## config.mk

```make
export PLATFORM = ihp-sg13g2
export DESIGN_NAME = async_oneway_receiver_flat
export DESIGN_NICKNAME = d
export VERILOG_FILES = /design/src/rtl/async_oneway_receiver_if.sv /design/src/rtl/async_oneway_receiver.sv /design/src/flat_wrapper.sv
export SDC_FILE = /design/constraint.sdc
export NUM_CORES = 1
export LEC_CHECK = 0
export ABC_AREA = 1
export BUFFER_PORTS_ARGS = -buffer_cell sg13g2_buf_4
export CAP_MARGIN = 20
export CORE_MARGIN = 35
export CORE_UTILIZATION = 40
export CTS_CLUSTER_SIZE = 5
export DETAILED_ROUTE_END_ITERATION = 6
export SKIP_LAST_GASP = 1
export SLEW_MARGIN = 40
export SYNTH_ARGS = -nofsm -noshare
export SYNTH_HDL_FRONTEND = slang
export SYNTH_SLANG_ARGS = --single-unit
```

## constraint.sdc

```tcl
create_clock -name clk_recv -period 1 [get_ports clk_recv]
set_clock_uncertainty 0.1 [all_clocks]
set_input_delay 0.1 -clock clk_recv [delete_from_list [all_inputs] [get_ports clk_recv]]
set_output_delay 0.1 -clock clk_recv [all_outputs]
set_load 0.005 [all_outputs]
```

## src/rtl/async_oneway_receiver_if.sv

```systemverilog
// async_oneway_receiver_if: one-way 6-bit packet link and reassembled datagram outputs
interface async_oneway_receiver_if #(
    parameter int MESSAGE_SIZE = 48
);
    logic [5:0]              packet_in;
    logic                    packet_pulse;
    logic                    transmit_ctrl;
    logic [MESSAGE_SIZE-1:0] datagram_out;
    logic                    datagram_valid;
    logic                    frame_error;
    logic                    busy;

    modport master (
        output packet_in, packet_pulse, transmit_ctrl,
        input  datagram_out, datagram_valid, frame_error, busy
    );

    modport slave (
        input  packet_in, packet_pulse, transmit_ctrl,
        output datagram_out, datagram_valid, frame_error, busy
    );
endinterface

```

## src/rtl/async_oneway_receiver.sv

```systemverilog
// async_oneway_receiver: synchronises link strobes and reassembles LSB-first 6-bit packets into a datagram
module async_oneway_receiver #(
    parameter int MESSAGE_SIZE = 48,
    parameter int SYNC_STAGES  = 2
) (
    input logic                    clk_recv,
    input logic                    rst,
    async_oneway_receiver_if.slave link
);
    localparam int N  = (MESSAGE_SIZE + 5) / 6;
    localparam int W  = 6 * N;
    localparam int CW = $clog2(N + 1);

    typedef enum logic [1:0] {IDLE, RECV, DONE} state_t;

    state_t                  state;
    logic [CW-1:0]           pkt_cnt;
    logic [W-1:0]            buffer;
    logic [SYNC_STAGES-1:0]  pulse_sync, ctrl_sync;
    logic                    pulse_prev, ctrl_prev;
    logic [MESSAGE_SIZE-1:0] datagram;
    logic                    valid, error, busy;
    logic                    pulse_rise, ctrl_rise, ctrl_fall, last_pkt;

    assign pulse_rise = pulse_sync[SYNC_STAGES-1] & ~pulse_prev;
    assign ctrl_rise  = ctrl_sync[SYNC_STAGES-1] & ~ctrl_prev;
    assign ctrl_fall  = ~ctrl_sync[SYNC_STAGES-1] & ctrl_prev;
    assign last_pkt   = pkt_cnt == CW'(N - 1);

    always_ff @(posedge clk_recv) begin
        if (rst) begin
            state      <= IDLE;
            pkt_cnt    <= '0;
            buffer     <= '0;
            pulse_sync <= '0;
            ctrl_sync  <= '0;
            pulse_prev <= 1'b0;
            ctrl_prev  <= 1'b0;
            datagram   <= '0;
            valid      <= 1'b0;
            error      <= 1'b0;
            busy       <= 1'b0;
        end else begin
            pulse_sync <= {pulse_sync[SYNC_STAGES-2:0], link.packet_pulse};
            ctrl_sync  <= {ctrl_sync[SYNC_STAGES-2:0], link.transmit_ctrl};
            pulse_prev <= pulse_sync[SYNC_STAGES-1];
            ctrl_prev  <= ctrl_sync[SYNC_STAGES-1];
            valid      <= 1'b0;
            error      <= 1'b0;
            unique case (state)
                IDLE: if (ctrl_rise) begin
                    state   <= RECV;
                    busy    <= 1'b1;
                    pkt_cnt <= '0;
                    buffer  <= '0;
                end
                RECV: if (ctrl_rise) begin
                    pkt_cnt <= '0;
                    buffer  <= '0;
                end else if (pulse_rise) begin
                    // packet_in has been stable for SYNC_STAGES cycles by the time the synced edge shows up
                    buffer  <= {link.packet_in, buffer[W-1:6]};
                    pkt_cnt <= pkt_cnt + CW'(1);
                    if (last_pkt) begin
                        state <= DONE;
                        busy  <= 1'b0;
                    end
                end else if (ctrl_fall) begin
                    state <= IDLE;
                    busy  <= 1'b0;
                    error <= 1'b1;
                end
                DONE: begin
                    datagram <= buffer[MESSAGE_SIZE-1:0];
                    valid    <= 1'b1;
                    state    <= IDLE;
                end
                default: state <= IDLE;
            endcase
        end
    end

    assign link.datagram_out   = datagram;
    assign link.datagram_valid = valid;
    assign link.frame_error    = error;
    assign link.busy           = busy;
endmodule

```

## src/flat_wrapper.sv

```systemverilog
// flat-port wrapper written by rule: the top's interface ports become plain ports
module async_oneway_receiver_flat 
#(
    parameter int MESSAGE_SIZE = 48,
    parameter int SYNC_STAGES  = 2
)
  (clk_recv, rst, link_packet_in, link_packet_pulse, link_transmit_ctrl, link_datagram_out, link_datagram_valid, link_frame_error, link_busy);
  async_oneway_receiver_if #(.MESSAGE_SIZE(MESSAGE_SIZE)) link_i ();
  input logic clk_recv;
  input logic rst;
  input wire logic [$bits(link_i.packet_in)-1:0] link_packet_in;
  input wire logic [$bits(link_i.packet_pulse)-1:0] link_packet_pulse;
  input wire logic [$bits(link_i.transmit_ctrl)-1:0] link_transmit_ctrl;
  output wire logic [$bits(link_i.datagram_out)-1:0] link_datagram_out;
  output wire logic [$bits(link_i.datagram_valid)-1:0] link_datagram_valid;
  output wire logic [$bits(link_i.frame_error)-1:0] link_frame_error;
  output wire logic [$bits(link_i.busy)-1:0] link_busy;
  assign link_i.packet_in = link_packet_in;
  assign link_i.packet_pulse = link_packet_pulse;
  assign link_i.transmit_ctrl = link_transmit_ctrl;
  assign link_datagram_out = link_i.datagram_out;
  assign link_datagram_valid = link_i.datagram_valid;
  assign link_frame_error = link_i.frame_error;
  assign link_busy = link_i.busy;
  async_oneway_receiver #(.MESSAGE_SIZE(MESSAGE_SIZE), .SYNC_STAGES(SYNC_STAGES)) u_core (.clk_recv(clk_recv), .rst(rst), .link(link_i));
endmodule
```

==> reports/summary.txt, run 1 <==
setup ws final -> -89.34 ps
minimum hold slack -> 157.5 ps
DP HPWL -> 11.93 mm
vias per cell -> 5.128
Hold Crit Start -> u_core.ctrl_sync[0]
Tapcells -> 0
Rel. slew slack -> 90.89%
max-fanout violation count -> 1
Routed Antenna Nets -> 0
IO Count -> 61
Final Cycle Share -> 108.9%
Cell variety after synth -> 21
Die Y -> 213.5 um
Final Cell Area -> 12,330 sq um
post-layout min period -> 1089 ps
share of cells above drive strength 1 -> 21.87%
power density over the cells -> 834.3 nW/um^2
Max Slew Vio Count -> 0
leading area contributor after synthesis -> dfrbpq_1
total CTS buffers -> 17
Fin Setup TNS -> -4045 ps
top cells by area, synth -> dfrbpq_1 (66%), a21oi_1 (6.3%), a22oi_1 (6.2%)
synthesized area per cell -> 18.39 sq um
clk root buf -> buf_8
Worst-Skew Late Latency -> 300 ps
Worst VDD drop -> 12.25 mV
DRT iter0 DRCs -> 122
RePlAce Congestion -> 0.5081
min-delay worst type -> reg -> reg
switching share of power -> 14.62%
internal power -> 8.779 mW
Gate power share -> 3.7%
CP endpoint kind -> register
Die X -> 213.5 um
global-route wire length before repair -> 24.45 mm
Slew @ Worst Pin -> 228.4 ps
status -> finished, violations left
Netlist Area Pre-Place -> 8239 sq um
register area share after synthesis -> 66.01%
yosys warns -> 1
Final Hold Viols -> 0
violated checks -> max-fanout violations, negative setup slack
row cnt -> 37
DP Area -> 10,540 sq um
detail-routed net length per standard cell -> 22.31 um
DRC viols -> 0
Core Region -> 20,010 sq um
Diodes inserted -> 0
synthesized instance count -> 448
placed insts -> 657
CP Launch Type -> register
max-cap violation count -> 0
final setup fails -> 76
WHS Path Cells -> 1
All-Layer GR Usage -> 4.648%
register share of total power -> 59.0%
worst setup path class -> reg -> reg
Critical Path AT -> 1160 ps
hold path endpoint -> u_core.ctrl_sync[1]
largest net degree at the start of global routing -> 17
unrepaired setup endpoints after global routing -> true
Port Buffers -> 60
Leakage -> 584.8 nW
Die ar. -> 45,590 sq um
r2r setup slk -> -90 ps
vias in the first global route -> 3,732
post-synth top area share -> 66.01%
flops & latches, synth -> 111
crit-path max FO -> 7
Tot Pwr -> 10.28 mW
grt total ovfl -> 0
wirelength, routed -> 16.02 mm
routed vias -> 3,682
Worst-path clk slew -> 30 ps
Max Root-Sink Buffers -> 2
initial antenna violation count -> 0
Fmax achieved -> 918.0 MHz
clock tree sinks -> 111
final std cells w/o fill -> 718
Initial Utilization -> 41.18%
Clk network pwr share -> 37.3%
CTS tree -> done
Fill cells -> 1,002
Sw Pwr -> 1.503 mW
DR pass1 iterations -> 4
CP Data Required Time -> 1070 ps
Reg2Reg Depth -> 9
R2R Path Start -> u_core.state[1]
synth-to-layout area growth -> 49.59%
Reg-to-Reg End -> u_core.buffer[13]
H-tree depth reported by CTS -> 4
Final Net Count -> 715
## through the flow
stage               setup WS (ps)  util [%]
floorplan                   2.879         -
global placement           -48.50     52.67
detailed placement         -78.89     52.67
CTS                        -51.58     58.42
global route               -162.0     61.61
finish                     -89.34     61.61
## power groups by stage
stage	clock [mW]	sequential (mW)	combinational [mW]
floorplan	0	6.11	0.169
global placement	0	6.12	0.296
detailed placement	0	6.12	0.303
CTS	3.91	6.06	0.352
global route	4.07	6.06	0.423
finish	3.84	6.06	0.384
## synth_stat cells
cell type,n
a21oi_1,57
a22oi_1,47
buf_1,26
buf_2,4
buf_4,1
buf_8,2
dfrbpq_1,111
inv_1,58
inv_2,1
inv_4,1
nand2_1,10
nand2_2,2
nand2b_1,3
nand3_1,3
nand3b_1,1
nor2_1,60
nor2_2,2
nor2b_1,5
nor3_1,4
o21ai_1,49
tiehi,1
## cells in the final DEF, fill, tap and decap left out
cell	Yosys	routed
a21oi_1	57	53
a21oi_2	0	4
a22oi_1	47	47
buf_1	26	56
buf_16	0	30
buf_2	4	11
buf_4	1	63
buf_8	2	23
dfrbpq_1	111	108
dfrbpq_2	0	3
dlygate4sd3_1	0	9
inv_1	58	56
inv_2	1	3
inv_4	1	2
nand2_1	10	7
nand2_2	2	5
nand2b_1	3	3
nand3_1	3	3
nand3b_1	1	1
nor2_1	60	53
nor2_2	2	9
nor2b_1	5	4
nor2b_2	0	1
nor3_1	4	1
nor3_2	0	3
o21ai_1	49	49
tiehi	1	111
## state kept, by name (all words and copies together) (netlist names)
signal,cells
u_core.link.busy,1
u_core.pkt_cnt,4
u_core.link.frame_error,1
u_core.ctrl_prev,1
u_core.link.datagram_out,48
u_core.link.datagram_valid,1
u_core.buffer,48
u_core.pulse_sync,2
u_core.state,2
u_core.pulse_prev,1
u_core.ctrl_sync,2
## per-layer routing
layer   wire length (um)  GRT usage [%]  share of wire, %
Metal2              9126          12.01                57
Metal3              6700          7.099                42
Metal4               191              0               1.2
Metal5                 0              0                 0
## logic make-up after synthesis
group | Yosys count | share of synthesized area, %
flip-flops | 111 | 66.01
other | 1 | 0.08811
AND/OR/NAND/NOR | 90 | 8.502
AO/OA/AOI/OAI | 153 | 17.86
buffers and inverters | 93 | 7.533
## how the worst max path moves through the flow
| stage | startpoint | end | slack, ps | cells after the start |
|---|---|---|---|---|
| after floorplan | u_core.state[1] | u_core.buffer[38] | 3 | 9 |
| after global placement | u_core.state[0] | u_core.link.datagram_out[44] | -50 | 5 |
| after detailed placement | u_core.state[0] | u_core.buffer[37] | -80 | 8 |
| after CTS | u_core.state[1] | u_core.buffer[41] | -50 | 9 |
| after global routing | u_core.state[1] | u_core.buffer[46] | -160 | 9 |
| final | u_core.state[1] | u_core.buffer[13] | -90 | 9 |
## final cells by class
class | count | area [sq um] | share of cell area [%]
repair buffers | 161 | 2620 | 21.26
clock inverters | 1 | 5.443 | 0.04416
inverters | 60 | 342.9 | 2.782
clock buffers | 31 | 851.0 | 6.904
multi-input cells | 243 | 2257 | 18.31
tie cells | 111 | 805.6 | 6.536
flip-flops and latches | 111 | 5443 | 44.16
## repair_timing
action | CTS | global route
setup buffers | 6 | 16
gates resized for setup | 17 | 54
pin swaps | 8 | 17
gates cloned | 0 | 0
hold buffers | 9 | 0
setup endpoints to repair | 76 | 95
hold endpoints to repair | 16 | 0
## critical path, stage by stage, from the launching register on
cell	delay, ps
dfrbpq_2	190
inv_4	30
nand2_2	70
nor2_2	80
inv_2	50
nor2_2	110
buf_8	130
buf_16	80
a22oi_1	70
nor2_1	70
Note: power is estimated with default switching activity, not from simulation.
==> run 2, diff against run 1 <==
- CELL_PAD_IN_SITES_DETAIL_PLACEMENT: default -> 1
- CELL_PAD_IN_SITES_GLOBAL_PLACEMENT: default -> 1
- PLACE_DENSITY_LB_ADDON: default -> 0.1
- clock period: 1 -> 1.16 ns (I/O delays scaled with it)
==> run 2 against run 1 <==
Net effect:
- the flow finishes with violations (max-fanout violations)
- final area fell by 7.5%
- clock power fell by 19%
- largest power group unchanged
- sequential share of layout area rose by 3.6 points
- hold slack improved by 4.9 ps
- non-clock buffer count fell by 21
- first-iteration DRC count fell by 4.1%
- die area did not move
- combinational power fell by 25%
- maximum frequency fell by 0.76%
- via count fell by 5.1%
- count of clock-buffer cells in the layout fell by 14
- largest cell class unchanged
- global-route usage rose by 0.25 points
==> reports/summary.txt, run 2 (synthesis gave the netlist of run 1 again) <==
status -> finished, violations left
violated checks -> max-fanout violations
Fill cells -> 1,291 (+29%)
Metal2 Routed Length -> 9.789 mm (+7.3%)
Routed Antenna Nets -> 0 (unchanged)
CP peak stage delay -> 190 ps (about the same)
hold path endpoint -> u_core.pulse_sync[1]
min-delay worst type -> reg -> reg
Tot Pwr -> 8.623 mW (-16%)
Fmax achieved -> 911.0 MHz (-0.76%)
Rel. slew slack -> 93.21% (+2.3 points)
minimum hold slack -> 162.4 ps (+4.899 ps)
critical path's top delay family -> simple AND/OR/NAND/NOR gates
max-fanout violation count -> 1 (unchanged)
r2r setup slk -> 60 ps (+150 ps)
Max Slew Vio Count -> 0 (unchanged)
Die ar. -> 45,590 sq um (unchanged)
crit path max-delay cell type -> dfrbpq_2
RePlAce Congestion -> 0.5057 (-0.47%)
power density over the cells -> 756.2 nW/um^2 (-9.4%)
vias in the first global route -> 3,875 (+3.8%)
Final Net Count -> 694 (-2.9%)
CP Data Required Time -> 1220 ps (+150 ps)
Diodes inserted -> 0 (unchanged)
WP buf/inv -> 4 (unchanged)
total CTS buffers -> 17 (unchanged)
worst setup path class -> reg -> reg
most frequent cells in the layout -> tiehi (111), dfrbpq_1 (108), buf_4 (64)
unrepaired setup endpoints after global routing -> true
DP HPWL -> 12.77 mm (+7.0%)
Final Hold Viols -> 0 (unchanged)
Initial Utilization -> 41.18% (unchanged)
Die X -> 213.5 um (unchanged)
max-cap violation count -> 0 (unchanged)
Reg-to-Reg End -> u_core.pkt_cnt[3]
H-tree depth reported by CTS -> 4 (unchanged)
CP endpoint kind -> register
Finished Core Util -> 57.00% (-4.6 points)
DRT iter0 DRCs -> 117 (-4.1%)
All-Layer GR Usage -> 4.902% (+0.25 points)
wirelength, routed -> 16.60 mm (+3.6%)
post-layout min period -> 1098 ps (+8.360 ps)
Slew @ Worst Pin -> 170.2 ps (-58.16 ps)
final setup fails -> 0 (-100%)
Final Cycle Share -> 94.63% (-14 points)
Core Region -> 20,010 sq um (unchanged)
WHS Path Cells -> 1 (unchanged)
initial antenna violation count -> 0 (unchanged)
DR pass1 iterations -> 4 (unchanged)
register area -> 5443 sq um (unchanged)
clock tree sinks -> 111 (unchanged)
Worst-path clk slew -> 30 ps (about the same)
Worst Setup SP -> u_core.state[1]
largest net degree at the start of global routing -> 17 (unchanged)
IO Count -> 61 (unchanged)
Max Root-Sink Buffers -> 2 (unchanged)
grt total ovfl -> 0 (unchanged)
Metal4 WL -> 42 um (-78%)
Worst-Skew Late Latency -> 290 ps (about the same)
DR WL Metal3 -> 6.764 mm (+0.96%)
Leakage -> 549.0 nW (-6.1%)
global-route wire length before repair -> 25.74 mm (+5.3%)
routed vias -> 3,496 (-5.1%)
Tapcells -> 0 (unchanged)
R2R Path Start -> u_core.state[1]
most common cell after layout, fill and taps aside -> tiehi
row cnt -> 37 (unchanged)
Critical Path AT -> 1160 ps (about the same)
crit-path cells -> inv_4 > nand2_2 > nor2_2 > inv_2 > nor2_2 > buf_1 > buf_1 > nand2b_1 > a21oi_1
Worst VDD drop -> 8.779 mV (-28%)
Hold Crit Start -> u_core.pulse_sync[0]
synth-to-layout area growth -> 38.41%
CP Launch Type -> register
clk root buf -> buf_8
Reg2Reg Depth -> 9 (unchanged)
share of cells above drive strength 1 -> 17.86% (-4.0 points)
multi-input logic area -> 2188 sq um (-3.1%)
detail-routed net length per standard cell -> 24.30 um (+8.9%)
crit-path max FO -> 6 (-1)
CTS tree -> done
vias per cell -> 5.119 (-0.19%)
DRC viols -> 0 (unchanged)
Port Buffers -> 60 (unchanged)
Die Y -> 213.5 um (unchanged)
==> run 2: metrics by stage <==
step / instance area [sq um] / instances / setup TNS [ps] / worst slack [ps]
finish: 11400 / 683 / 0 / 62.30
global route: 11400 / 683 / -70.41 / -23.01
CTS: 11250 / 674 / -0.8877 / -0.8877
detailed placement: 10310 / 645 / -968.8 / -43.83
global placement: 10300 / 644 / 0 / 21.19
floorplan: 9038 / 558 / 0 / 143.7
==> run 2: how the worst max path moves through the flow <==
stage                        endpoint  cells after the start
CTS                  u_core.buffer[8]                      9
global placement     u_core.buffer[5]                      9
floorplan           u_core.pkt_cnt[0]                      8
global route        u_core.buffer[39]                      9
detailed placement   u_core.buffer[5]                      9
finish              u_core.pkt_cnt[3]                      9
==> run 2: routing by layer <==
layer | part of all wire [%] | track usage [%] | vias up
Metal5 | 0 | 0 | -
Metal2 | 59 | 12.63 | 1532
Metal1 | - | - | 1952
Metal3 | 41 | 7.514 | 12
Metal4 | 0.25 | 0 | 0
==> run 2: layout make-up <==
cell class	instances	area share [%]
multi-input combinational	243	19.19
sequential	111	47.73
timing repair buffer	140	16.39
clock buffer	17	6.571
tie	111	7.064
inverter	60	3.007
clock inverter	1	0.04773
==> run 2: worst reg2reg max path, stage by stage (launching register included) <==
cell,delay [ps]
dfrbpq_2,190
inv_4,40
nand2_2,70
nor2_2,80
inv_2,40
nor2_2,110
buf_1,100
buf_1,70
nand2b_1,80
a21oi_1,90
==> run 2: report_power, final <==
part           internal, mW  switching (mW)
sequential             5.21          0.0115
clock                  2.07            1.04
combinational         0.117           0.172
==> run 2: what timing repair did <==
action,4_1_cts,5_1_grt
pin swaps,1,8
hold buffers,9,0
gates resized for setup,4,17
setup endpoints to repair,47,46
endpoints found under the hold margin,15,0
setup buffers,2,9
==> run 3, diff against run 2 <==
- HOLD_SLACK_MARGIN: default -> 0.15
- RECOVER_POWER: default -> 25
==> run 3 against run 2 <==
Net effect:
- the flow still finishes with violations (max-fanout violations)
- via count did not move
- clock power barely moved
- critical path type unchanged
- global-route usage did not move
- count of clock-buffer cells in the layout did not move
- maximum frequency barely moved
- utilization fell by 0.15 points
- sequential cell count did not move
- final area fell by 0.25%
- hold slack barely moved
- sequential share of layout area rose by 0.12 points
- worst setup slack barely moved
- register-to-register slack barely moved
==> reports/summary.txt, run 3 (synthesis gave the netlist of run 1 again) <==
H-tree depth reported by CTS -> 4 (unchanged)
Max Root-Sink Buffers -> 2 (unchanged)
total CTS buffers -> 17 (unchanged)
Initial Utilization -> 41.18% (unchanged)
max-fanout violation count -> 1 (unchanged)
IO Count -> 61 (unchanged)
hold path endpoint -> u_core.pulse_sync[1]
Worst VDD drop -> 8.810 mV (+0.36%)
Hold Crit Start -> u_core.pulse_sync[0]
Final Cell Area -> 11,370 sq um (-0.25%)
Die Y -> 213.5 um (unchanged)
most common cell after layout, fill and taps aside -> tiehi
violated checks -> max-fanout violations
CP Data Required Time -> 1220 ps (about the same)
DR pass1 iterations -> 4 (unchanged)
initial antenna violation count -> 0 (unchanged)
power density over the cells -> 757.8 nW/um^2 (+0.21%)
Die X -> 213.5 um (unchanged)
global-route wire length before repair -> 25.74 mm (unchanged)
Critical Path AT -> 1160 ps (about the same)
DP Area -> 10,310 sq um (unchanged)
Final Hold Viols -> 0 (unchanged)
routed vias -> 3,496 (unchanged)
Leakage -> 543.4 nW (-1.0%)
wirelength, routed -> 16.57 mm (-0.17%)
DRC viols -> 0 (unchanged)
post-layout min period -> 1098 ps (-0.06070 ps)
placed insts -> 645 (unchanged)
Tapcells -> 0 (unchanged)
RePlAce Congestion -> 0.5057 (unchanged)
Port Buffers -> 60 (unchanged)
max-cap violation count -> 0 (unchanged)
Slew @ Worst Pin -> 169.9 ps (-0.2453 ps)
CTS tree -> done
Routed Antenna Nets -> 0 (unchanged)
Worst-path clk slew -> 30 ps (about the same)
final std cells w/o fill -> 683 (unchanged)
Reg-to-Reg End -> u_core.pkt_cnt[3]
detail-routed net length per standard cell -> 24.26 um (-0.17%)
row cnt -> 37 (unchanged)
worst setup path class -> reg -> reg
Core Region -> 20,010 sq um (unchanged)
most frequent cells in the layout -> tiehi (111), dfrbpq_1 (108), a21oi_1 (57), nor2_1 (57), inv_1 (56)
DRT iter0 DRCs -> 115 (-1.7%)
vias per cell -> 5.119 (unchanged)
WHS Path Cells -> 1 (unchanged)
Reg2Reg Depth -> 9 (unchanged)
Final Net Count -> 694 (unchanged)
Fill cells -> 1,291 (unchanged)
Fmax achieved -> 911.1 MHz (about the same)
min-delay worst type -> reg -> reg
All-Layer GR Usage -> 4.902% (unchanged)
share of cells above drive strength 1 -> 12.15% (-5.7 points)
final setup fails -> 0 (unchanged)
CP Launch Type -> register
clock tree sinks -> 111 (unchanged)
CP endpoint kind -> register
unrepaired setup endpoints after global routing -> true
Diodes inserted -> 0 (unchanged)
r2r setup slk -> 60 ps (about the same)
crit-path max FO -> 6 (unchanged)
R2R Path Start -> u_core.state[1]
synth-to-layout area growth -> 38.05%
Worst Setup SP -> u_core.state[1]
clk root buf -> buf_8
Final Cycle Share -> 94.62% (about the same)
Max Slew Vio Count -> 0 (unchanged)
grt total ovfl -> 0 (unchanged)
status -> finished, violations left
Finished Core Util -> 56.86% (-0.15 points)
Die ar. -> 45,590 sq um (unchanged)
DP HPWL -> 12.77 mm (unchanged)
Rel. slew slack -> 93.22% (about the same)
vias in the first global route -> 3,875 (unchanged)
largest net degree at the start of global routing -> 17 (unchanged)
Worst-Skew Late Latency -> 290 ps (about the same)
Tot Pwr -> 8.620 mW (about the same)
==> run 3: cell types whose count changed in the layout (fill, tap and decap cells not counted) <==
cell / previous run / this run
buf_1: 42 / 46
buf_4: 64 / 25
dlygate4sd2_1: 0 / 35
==> run 3: what timing repair did <==
| item | CTS | global route |
|---|---|---|
| pin swaps | 1 | 8 |
| hold endpoints to repair | 31 | 0 |
| setup buffers | 2 | 9 |
| endpoints found under the setup margin | 47 | 46 |
| hold buffers | 9 | 0 |
| resized for setup | 4 | 17 |
==> run 3: how the worst max path moves through the flow <==
stage | endpoint | slack (ps) | cells past startpoint
3_3_place_gp | u_core.buffer[5] | 20 | 9
5_1_grt | u_core.buffer[39] | -20 | 9
4_1_cts | u_core.buffer[8] | -0.9 | 9
6_report | u_core.pkt_cnt[3] | 60 | 9
3_5_place_dp | u_core.buffer[5] | -40 | 9
2_1_floorplan | u_core.pkt_cnt[0] | 140 | 8
==> run 3: cell type report <==
class / count / area (sq um) / share of cell area [%]
flip-flops and latches: 111 / 5443 / 47.85
multi-input cells: 243 / 2188 / 19.24
repair buffers: 140 / 1840 / 16.17
tie cells: 111 / 805.6 / 7.082
clock buffers: 17 / 749.3 / 6.588
inverters: 60 / 342.9 / 3.015
clock inverters: 1 / 5.443 / 0.04785
==> run 3: metal layers <==
metal   vias to the layer above  GRT usage, %  wire length, um
Metal2                     1539         12.63             9760
Metal5                        -             0                0
Metal3                        8         7.514             6771
Metal1                     1949             -                -
Metal4                        0             0               35
==> run 3: worst max-delay path, stage by stage (launching register included) <==
cell and delay, ps:
dfrbpq_2 190, inv_4 40, nand2_2 70, nor2_2 80
inv_2 40, nor2_2 110, buf_1 100, buf_1 70
nand2b_1 80, a21oi_1 90
==> run 3: power breakdown <==
group / total (mW) / switching, mW / internal, mW
clock network: 3.11 / 1.04 / 2.07
logic: 0.289 / 0.173 / 0.116
registers: 5.23 / 0.0110 / 5.21
total: 8.62 / 1.22 / 7.40
==> run 3: metrics by stage <==
| stage | TNS (ps) | setup slack (ps) | hold WS, ps |
|---|---|---|---|
| after floorplan | 0 | 143.7 | 106.1 |
| after global placement | 0 | 21.19 | 153.0 |
| after detailed placement | -968.8 | -43.83 | 152.5 |
| after CTS | -0.8877 | -0.8877 | 161.2 |
| after global routing | -70.41 | -23.01 | 175.4 |
| final | 0 | 62.37 | 162.4 |
